$ cat config.mk
export PLATFORM = ihp-sg13g2
export DESIGN_NAME = hamming_secded_tx
export DESIGN_NICKNAME = d
export VERILOG_FILES = /design/src/rtl/hamming_secded_tx.sv
export SDC_FILE = /design/constraint.sdc
export NUM_CORES = 1
export LEC_CHECK = 0
export BUFFER_PORTS_ARGS = -buffer_cell sg13g2_buf_4
export CORE_MARGIN = 17
export CORE_UTILIZATION = 35
export CTS_BUF_LIST = sg13g2_buf_4
export CTS_CLUSTER_DIAMETER = 120
export CTS_CLUSTER_SIZE = 6
export DETAILED_ROUTE_END_ITERATION = 7
export GPL_TIMING_DRIVEN = 0
export PLACE_DENSITY = 0.5
export SYNTH_ARGS = -nofsm -noshare
export SYNTH_HDL_FRONTEND = slang
export SYNTH_SLANG_ARGS = --single-unit
$ cat constraint.sdc
create_clock -name clk -period 1.6 [get_ports clk]
set_clock_uncertainty 0.15 [all_clocks]
set_input_delay 0.08 -clock clk [delete_from_list [all_inputs] [get_ports clk]]
set_output_delay 0.08 -clock clk [all_outputs]
set_load 0.005 [all_outputs]
$ cat src/rtl/hamming_secded_tx.sv
// SECDED serial transmitter: each byte becomes two Hamming(7,4)+parity symbols,
// low nibble first, shifted out MSB first with every bit held CLKS_PER_BIT cycles.
module hamming_secded_tx #(
    parameter int CLKS_PER_BIT = 4
) (
    input  logic       clk,
    input  logic       rst_n,
    input  logic [7:0] in_data,
    input  logic       in_valid,
    output logic       in_ready,
    output logic       tx_bit,
    output logic       tx_active,
    output logic       tx_done
);

    localparam int PER_W = (CLKS_PER_BIT > 1) ? $clog2(CLKS_PER_BIT) : 1;
    localparam logic [PER_W-1:0] PER_LAST = PER_W'(CLKS_PER_BIT - 1);

    typedef enum logic [1:0] {
        IDLE,
        SEND_LO,
        SEND_HI
    } state_t;

    state_t           state;
    state_t           state_nxt;
    logic [PER_W-1:0] per_cnt;
    logic [2:0]       bit_cnt;
    logic [15:0]      shift_q;
    logic [15:0]      enc_word;
    logic             bit_end;
    logic             sym_end;
    logic             accept;

    // Symbol layout is {code[6:0], parity}, code = {d3, d2, d1, p4, d0, p2, p1}.
    function automatic logic [7:0] encode_nibble(input logic [3:0] d);
        logic       p1;
        logic       p2;
        logic       p4;
        logic [6:0] code;
        p1   = d[0] ^ d[1] ^ d[3];
        p2   = d[0] ^ d[2] ^ d[3];
        p4   = d[1] ^ d[2] ^ d[3];
        code = {d[3], d[2], d[1], p4, d[0], p2, p1};
        return {code, ^code};
    endfunction

    assign enc_word = {encode_nibble(in_data[3:0]), encode_nibble(in_data[7:4])};
    assign bit_end  = (per_cnt == PER_LAST);
    assign sym_end  = bit_end && (bit_cnt == 3'd7);
    assign accept   = in_valid && in_ready;

    always_comb begin
        state_nxt = state;
        in_ready  = 1'b0;
        case (state)
            IDLE: begin
                in_ready = 1'b1;
                if (in_valid) state_nxt = SEND_LO;
            end
            SEND_LO: begin
                if (sym_end) state_nxt = SEND_HI;
            end
            SEND_HI: begin
                // Opening the handshake in the last cycle lets bytes stream gaplessly.
                if (sym_end) begin
                    in_ready  = 1'b1;
                    state_nxt = in_valid ? SEND_LO : IDLE;
                end
            end
            default: state_nxt = IDLE;
        endcase
    end

    always_ff @(posedge clk or negedge rst_n) begin
        if (!rst_n) begin
            state     <= IDLE;
            per_cnt   <= '0;
            bit_cnt   <= '0;
            tx_bit    <= 1'b0;
            tx_active <= 1'b0;
            tx_done   <= 1'b0;
        end else begin
            state     <= state_nxt;
            tx_active <= (state_nxt != IDLE);
            tx_done   <= (state == SEND_HI) && sym_end;
            if (accept) begin
                per_cnt <= '0;
                bit_cnt <= '0;
                tx_bit  <= enc_word[15];
            end else if (state != IDLE) begin
                if (bit_end) begin
                    per_cnt <= '0;
                    bit_cnt <= bit_cnt + 3'd1;
                    tx_bit  <= (state_nxt == IDLE) ? 1'b0 : shift_q[14];
                end else begin
                    per_cnt <= per_cnt + PER_W'(1);
                end
            end
        end
    end

    // Payload register: bit 15 is always the bit currently on the line.
    always_ff @(posedge clk) begin
        if (accept) begin
            shift_q <= enc_word;
        end else if ((state != IDLE) && bit_end) begin
            shift_q <= {shift_q[14:0], 1'b0};
        end
    end

endmodule

==> results of run 1 <==
-- stage by stage --
stage                     hold slack, ns  setup TNS (ns)    util  instance area, um2  worst slack [ns]
after floorplan                  0.01104               0       -                2582            0.4016
after global placement            0.1384               0  0.4201                2785            0.2975
after detailed placement          0.1143        -0.06508  0.4245                2814          -0.01321
after CTS                         0.1539               0  0.4628                3068           0.05293
after global routing              0.1728               0  0.4636                3074           0.02693
final                             0.1495               0  0.4636                3074            0.1277
-- where the power goes --
part	switching (mW)	internal (mW)
Clock	0.138	0.121
Combinational	0.291	0.530
Sequential	0.111	1.23
Total	0.541	1.88
-- worst paths after layout --
kind	from	endpoint	slack, ns
max	state[0]$_DFF_PN0_	shift_q[6]$_DFFE_PP_	0.13
min reg2reg	shift_q[0]$_SDFFCE_PN0P_	shift_q[0]$_SDFFCE_PN0P_	0.15
min in group asynchronous	rst_n	tx_done$_DFF_PN0_	0.28
min	shift_q[0]$_SDFFCE_PN0P_	shift_q[0]$_SDFFCE_PN0P_	0.15
max reg2reg	state[0]$_DFF_PN0_	shift_q[6]$_DFFE_PP_	0.13
max in group asynchronous	rst_n	bit_cnt[0]$_DFFE_PN0P_	0.72
-- layer usage --
metal / track usage / vias to the layer above / share of wire
Metal5: 0 / - / 0
Metal4: 0 / 0 / 0.010
Metal3: 0.06248 / 10 / 0.44
Metal2: 0.09350 / 405 / 0.55
Metal1: - / 516 / -
-- area by class of cell --
| type | instances | area, um2 |
|---|---|---|
| fill | 397 | 3556 |
| tie | 15 | 108.9 |
| clock inverter | 3 | 16.33 |
| clock buffer | 5 | 72.58 |
| multi-input combinational | 85 | 1139 |
| buffer | 4 | 101.6 |
| timing repair buffer | 28 | 399.2 |
| sequential | 25 | 1225 |
| inverter | 2 | 10.89 |
-- kinds of logic after synthesis --
| logic type | after synthesis | share of synthesized area |
|---|---|---|
| buffers and inverters | 6 | 0.04535 |
| DFF | 25 | 0.4938 |
| other | 1 | 0.002926 |
| xor gates and xnor gates | 14 | 0.08193 |
| muxes | 29 | 0.2121 |
| AOI/OAI and AO/OA | 11 | 0.04682 |
| and+or+nand+nor | 31 | 0.1170 |
-- flip-flops by register name (all words and copies together), names as in the netlist --
| signal | cells |
|---|---|
| shift_q | 15 |
| bit_cnt | 3 |
| per_cnt | 2 |
| state | 2 |
| tx_active | 1 |
| tx_bit | 1 |
| tx_done | 1 |
-- placed cells by master, fill, tap and decap left out --
cell type,n
and2_1,5
and4_2,1
nand3b_1,1
buf_4,19
tiehi,15
mux2_1,29
dfrbpq_1,25
nor3_1,5
nand3_1,4
dlygate4sd3_1,10
buf_1,2
buf_16,1
xor2_1,1
a221oi_1,2
or4_1,1
a21oi_1,3
nand2b_2,1
a21oi_2,1
nand4_1,1
buf_8,2
or2_1,2
o21ai_1,5
buf_2,3
xnor2_1,13
nand2_1,5
nor2_2,2
nor2_1,3
inv_1,5
-- what timing repair did --
| action | in CTS | in global routing |
|---|---|---|
| cloned | 0 | 0 |
| setup buffers | 0 | 0 |
| hold buffers | 10 | 0 |
| hold endpoints to repair | 16 | 0 |
| resized for setup | 1 | 2 |
| setup endpoints to repair | 8 | 10 |
-- worst min-delay path: cells and delay by family (launching register included) --
kind	cells	cell delay, ns
flip-flops	1	0.19
AND/OR/NAND/NOR	1	0.04
AO/OA/AOI/OAI	1	0.04
==> flow_metrics.tcl, run 1 <==
set metrics [dict create \
    drive_above_1_share 0.1796 \
    syn_inst 117 \
    yosys_warnings 1 \
    taps 0 \
    wl_per_cell_um 21.65 \
    dr_wl_metal4_um 37 \
    num_vias 931 \
    slew-limit-headroom 0.9068 \
    gp_congestion 0.4814 \
    cp.buffers_inverters 4 \
    end_kind "flop" \
    peakVddDrop_mv 4.085 \
    fmax_mhz 679.2 \
    synth_common_cells "mux2_1 (29), dfrbpq_1 (25), xnor2_1 (13)" \
    avgSynthCellArea_um2 21.20 \
    ios 15 \
    areaGrowthSynthToFinish_pct 23.92 \
    hold_path.class "flop to flop" \
    synth_top_area_share 0.4938 \
    h-tree-depth 2 \
    die_x_um 118.2 \
    cts-root-to-sink-buffers 2 \
    finalSetupViolations 0 \
    critical_path_depth 8 \
    rsz0062_at_grt "false" \
    crit_family "buffers and inverters" \
    start_kind "flop" \
    crit_path_max_fanout 8 \
    finalNetCount 177 \
    routed_via_density 5.575 \
    synthTopCellsByArea "dfrbpq_1 (49%), mux2_1 (21%), xnor2_1 (7.6%), buf_8 (1.9%), and2_1 (1.8%)" \
    grt_use_total 0.03808 \
    io_buffers 14 \
    rows 21 \
    period_minus_slack_ns 1.472 \
    dp_hpwl_mm 2.768 \
    hold_viol_final 0 \
    ant_nets 0 \
    min_path_cells 2 \
    grt_max_degree 9 \
    crit_chain "buf_8 > buf_1 > nor2_2 > nor2_2 > buf_2 > buf_2 > mux2_1 > mux2_1" \
    max_stage_delay_ns 0.20 \
    grt_pass1_vias 973 \
    power.total_mw 2.423 \
    clock_latency_ns 0.20 \
    power_density_nw_per_um2 788.3 \
    antennaDiodeCount 0 \
    status "completed" \
    detail_route.iter0.violations 33 \
    yosysTopAreaCell "dfrbpq_1" \
    synth_area_um2 2480 \
    crit_required_ns 1.53 \
    worstRegToRegCells 8 \
    grt-ovfl-total 0 \
    cts_tree "done" \
    dr_wl_metal3_mm 1.597 \
    clock-sinks 25 \
    yosysMostFrequentCell "mux2_1" \
    synthFlopType "dfrbpq_1" \
    drv_fanout 0 \
    dieHeight_um 118.2 \
    worstMarginPinSlew_ns 0.2337 \
    yosys.cell_types.count 25 \
    metal2_length_mm 1.981 \
    cap_viol_max_count 0 \
    initial_core_util 0.3741 \
    clkSlewWorstSetupHoldPaths_ns 0.05 \
    critPathSlowestCell "dfrbpq_1" \
    cts-root-buf "buf_4" \
    ys_seq_elements 25 \
    dp_cells 149 \
    finalCritPeriodShare 0.9202 \
    grt_pass1_wl_mm 5.832 \
    worstPathArrival_ns 1.41 \
    drtPass1Iterations 4 \
    instances_no_fill 167 \
    postRouteWirelength_mm 3.616 \
    crit_type "flop to flop" \
    antenna_found_initial 0 \
    leakage_nw 239.1 \
    coreArea_um2 6630 \
    maxSlewViolCount 0 \
    yosysSeqAreaShare 0.4938 \
    drcViolationCount 0 \
    design.die.area_um2 13970 \
    cts_buffers 5 \
]
Power figures use the tool's default switching activity.
==> inputs of run 2 (changes only) <==
Settings changed: CORE_UTILIZATION 35 to 60, PLACE_DENSITY 0.5 to 0.8.
==> flow_metrics.tcl, run 2 (synthesized netlist as in run 1, its figures left out) <==
set metrics [dict create \
    finalNetCount 177 \
    gp_congestion 0.4800 \
    antennaDiodeCount 0 \
    leakage_nw 75.99 \
    cts-root-buf "buf_4" \
    status "completed" \
    rows 16 \
    grt_pass1_vias 990 \
    metal2_usage 0.1648 \
    design.die.area_um2 9662 \
    ant_nets 0 \
    ios 15 \
    end_kind "flop" \
    dr_wl_metal3_mm 1.444 \
    crit_path_max_fanout 8 \
    coreArea_um2 3861 \
    tns_ns 0 \
    areaGrowthSynthToFinish_pct 23.70 \
    holdWs_ns 0.1682 \
    reg_top3 "shift_q x15, bit_cnt x3" \
    metal3_usage 0.08433 \
    grt-ovfl-total 0 \
    slew-limit-headroom 0.9007 \
    crit_required_ns 1.52 \
    cts_buffers 5 \
    dr_wl_metal4_um 78 \
    antenna_found_initial 0 \
    largest_reg_flops 15 \
    fmax_mhz 673.0 \
    worstPathArrival_ns 1.41 \
    drtPass1Iterations 4 \
    dp_hpwl_mm 2.840 \
    cts_tree "done" \
    worstMarginPinSlew_ns 0.2490 \
    rsz0062_at_grt "false" \
    final_core_util 0.7946 \
    grt_use_metal4 0.001033 \
    taps 0 \
    drcViolationCount 0 \
    cts-root-to-sink-buffers 2 \
    routed_via_density 5.581 \
    start_kind "flop" \
    clkSlewWorstSetupHoldPaths_ns 0.05 \
    grt_use_total 0.05992 \
    drv_fanout 0 \
    peakVddDrop_mv 4.761 \
    crit_type "flop to flop" \
    metal2_length_mm 2.210 \
    detail_route.iter0.violations 69 \
    clock_latency_ns 0.19 \
    grt_max_degree 9 \
    maxSlewViolCount 0 \
    grt_pass1_wl_mm 5.990 \
    postRouteWirelength_mm 3.733 \
    nFillCells 143 \
    io_buffers 14 \
    cap_viol_max_count 0 \
    finalCritPeriodShare 0.9286 \
    h-tree-depth 2 \
    drive_above_1_share 0.1677 \
    num_vias 932 \
    final_cell_mix "mux2_1 (29), dfrbpq_1 (25), buf_4 (19), tiehi (15), xnor2_1 (13)" \
    clock-sinks 25 \
    largest-register "shift_q" \
    initial_core_util 0.6424 \
    final_common_cell "mux2_1" \
    die_x_um 98.30 \
    grt_busiest_layer "Metal2" \
    finalSetupViolations 0 \
    hold_viol_final 0 \
    power_density_nw_per_um2 794.0 \
    hold_path.class "flop to flop" \
    period_minus_slack_ns 1.486 \
    dieHeight_um 98.30 \
    wl_per_cell_um 22.35 \
]
[run 2: cell count changes in the layout (fill, tap and decap cells not counted)]
| cell | before | now |
|---|---|---|
| buf_1 | 2 | 3 |
| buf_2 | 3 | 2 |
| nor2_1 | 3 | 4 |
| nor2_2 | 2 | 1 |
[run 2: stage by stage]
stage / area [um2] / worst slack [ns] / power, mW / instances
final: 3068 / 0.1142 / 2.436 / 167
after global routing: 3068 / 0.02169 / 2.566 / 167
after CTS: 3066 / 0.05482 / 2.448 / 167
after detailed placement: 2814 / 0.08446 / 2.171 / 149
after global placement: 2785 / 0.3207 / 2.128 / 145
after floorplan: 2582 / 0.4016 / 1.971 / 131
[run 2: layout make-up]
cell class	count	area, um2	area share
clock buffer	5	72.58	0.02365
sequential	25	1225	0.3992
inverter	2	10.89	0.003548
multi-input combinational	85	1136	0.3702
timing repair buffer	28	397.4	0.1295
tie	15	108.9	0.03548
clock inverter	3	16.33	0.005322
buffer	4	101.6	0.03312
[run 2: per-layer routing]
metal	part of all wire	vias up
Metal1	-	516
Metal2	0.59	397
Metal3	0.39	19
Metal4	0.021	0
Metal5	0	-
[run 2: path summary, 6_finish.rpt]
kind | startpoint | end | slack (ns) | cells past startpoint
worst max register to register | per_cnt[0]$_DFFE_PN0P_ | shift_q[6]$_DFFE_PP_ | 0.11 | 6
max in group asynchronous | rst_n | tx_done$_DFF_PN0_ | 0.71 | 3
worst min-delay path | shift_q[0]$_SDFFCE_PN0P_ | shift_q[0]$_SDFFCE_PN0P_ | 0.17 | 2
worst min register to register | shift_q[0]$_SDFFCE_PN0P_ | shift_q[0]$_SDFFCE_PN0P_ | 0.17 | 2
min in group asynchronous | rst_n | state[0]$_DFF_PN0_ | 0.29 | 2
worst max-delay path | per_cnt[0]$_DFFE_PN0P_ | shift_q[6]$_DFFE_PP_ | 0.11 | 6
[run 2: power by group]
group          total [mW]  internal [mW]  switching (mW)
Combinational       0.835          0.526           0.309
Clock               0.256          0.121           0.134
Sequential           1.35           1.23           0.115
Total                2.44           1.88           0.558
[run 2: repair_timing]
item	in CTS	in global routing
resized for setup	0	1
hold endpoints to repair	14	0
hold buffers	10	0
endpoints found under the setup margin	0	3
setup buffers	0	0
[run 2: worst max-delay path, cell delays in order, from the launching register on]
cell and delay, ns:
dfrbpq_1 0.24, nand2_1 0.11, nor2_1 0.16, buf_2 0.14, buf_1 0.23, mux2_1 0.22, mux2_1 0.12
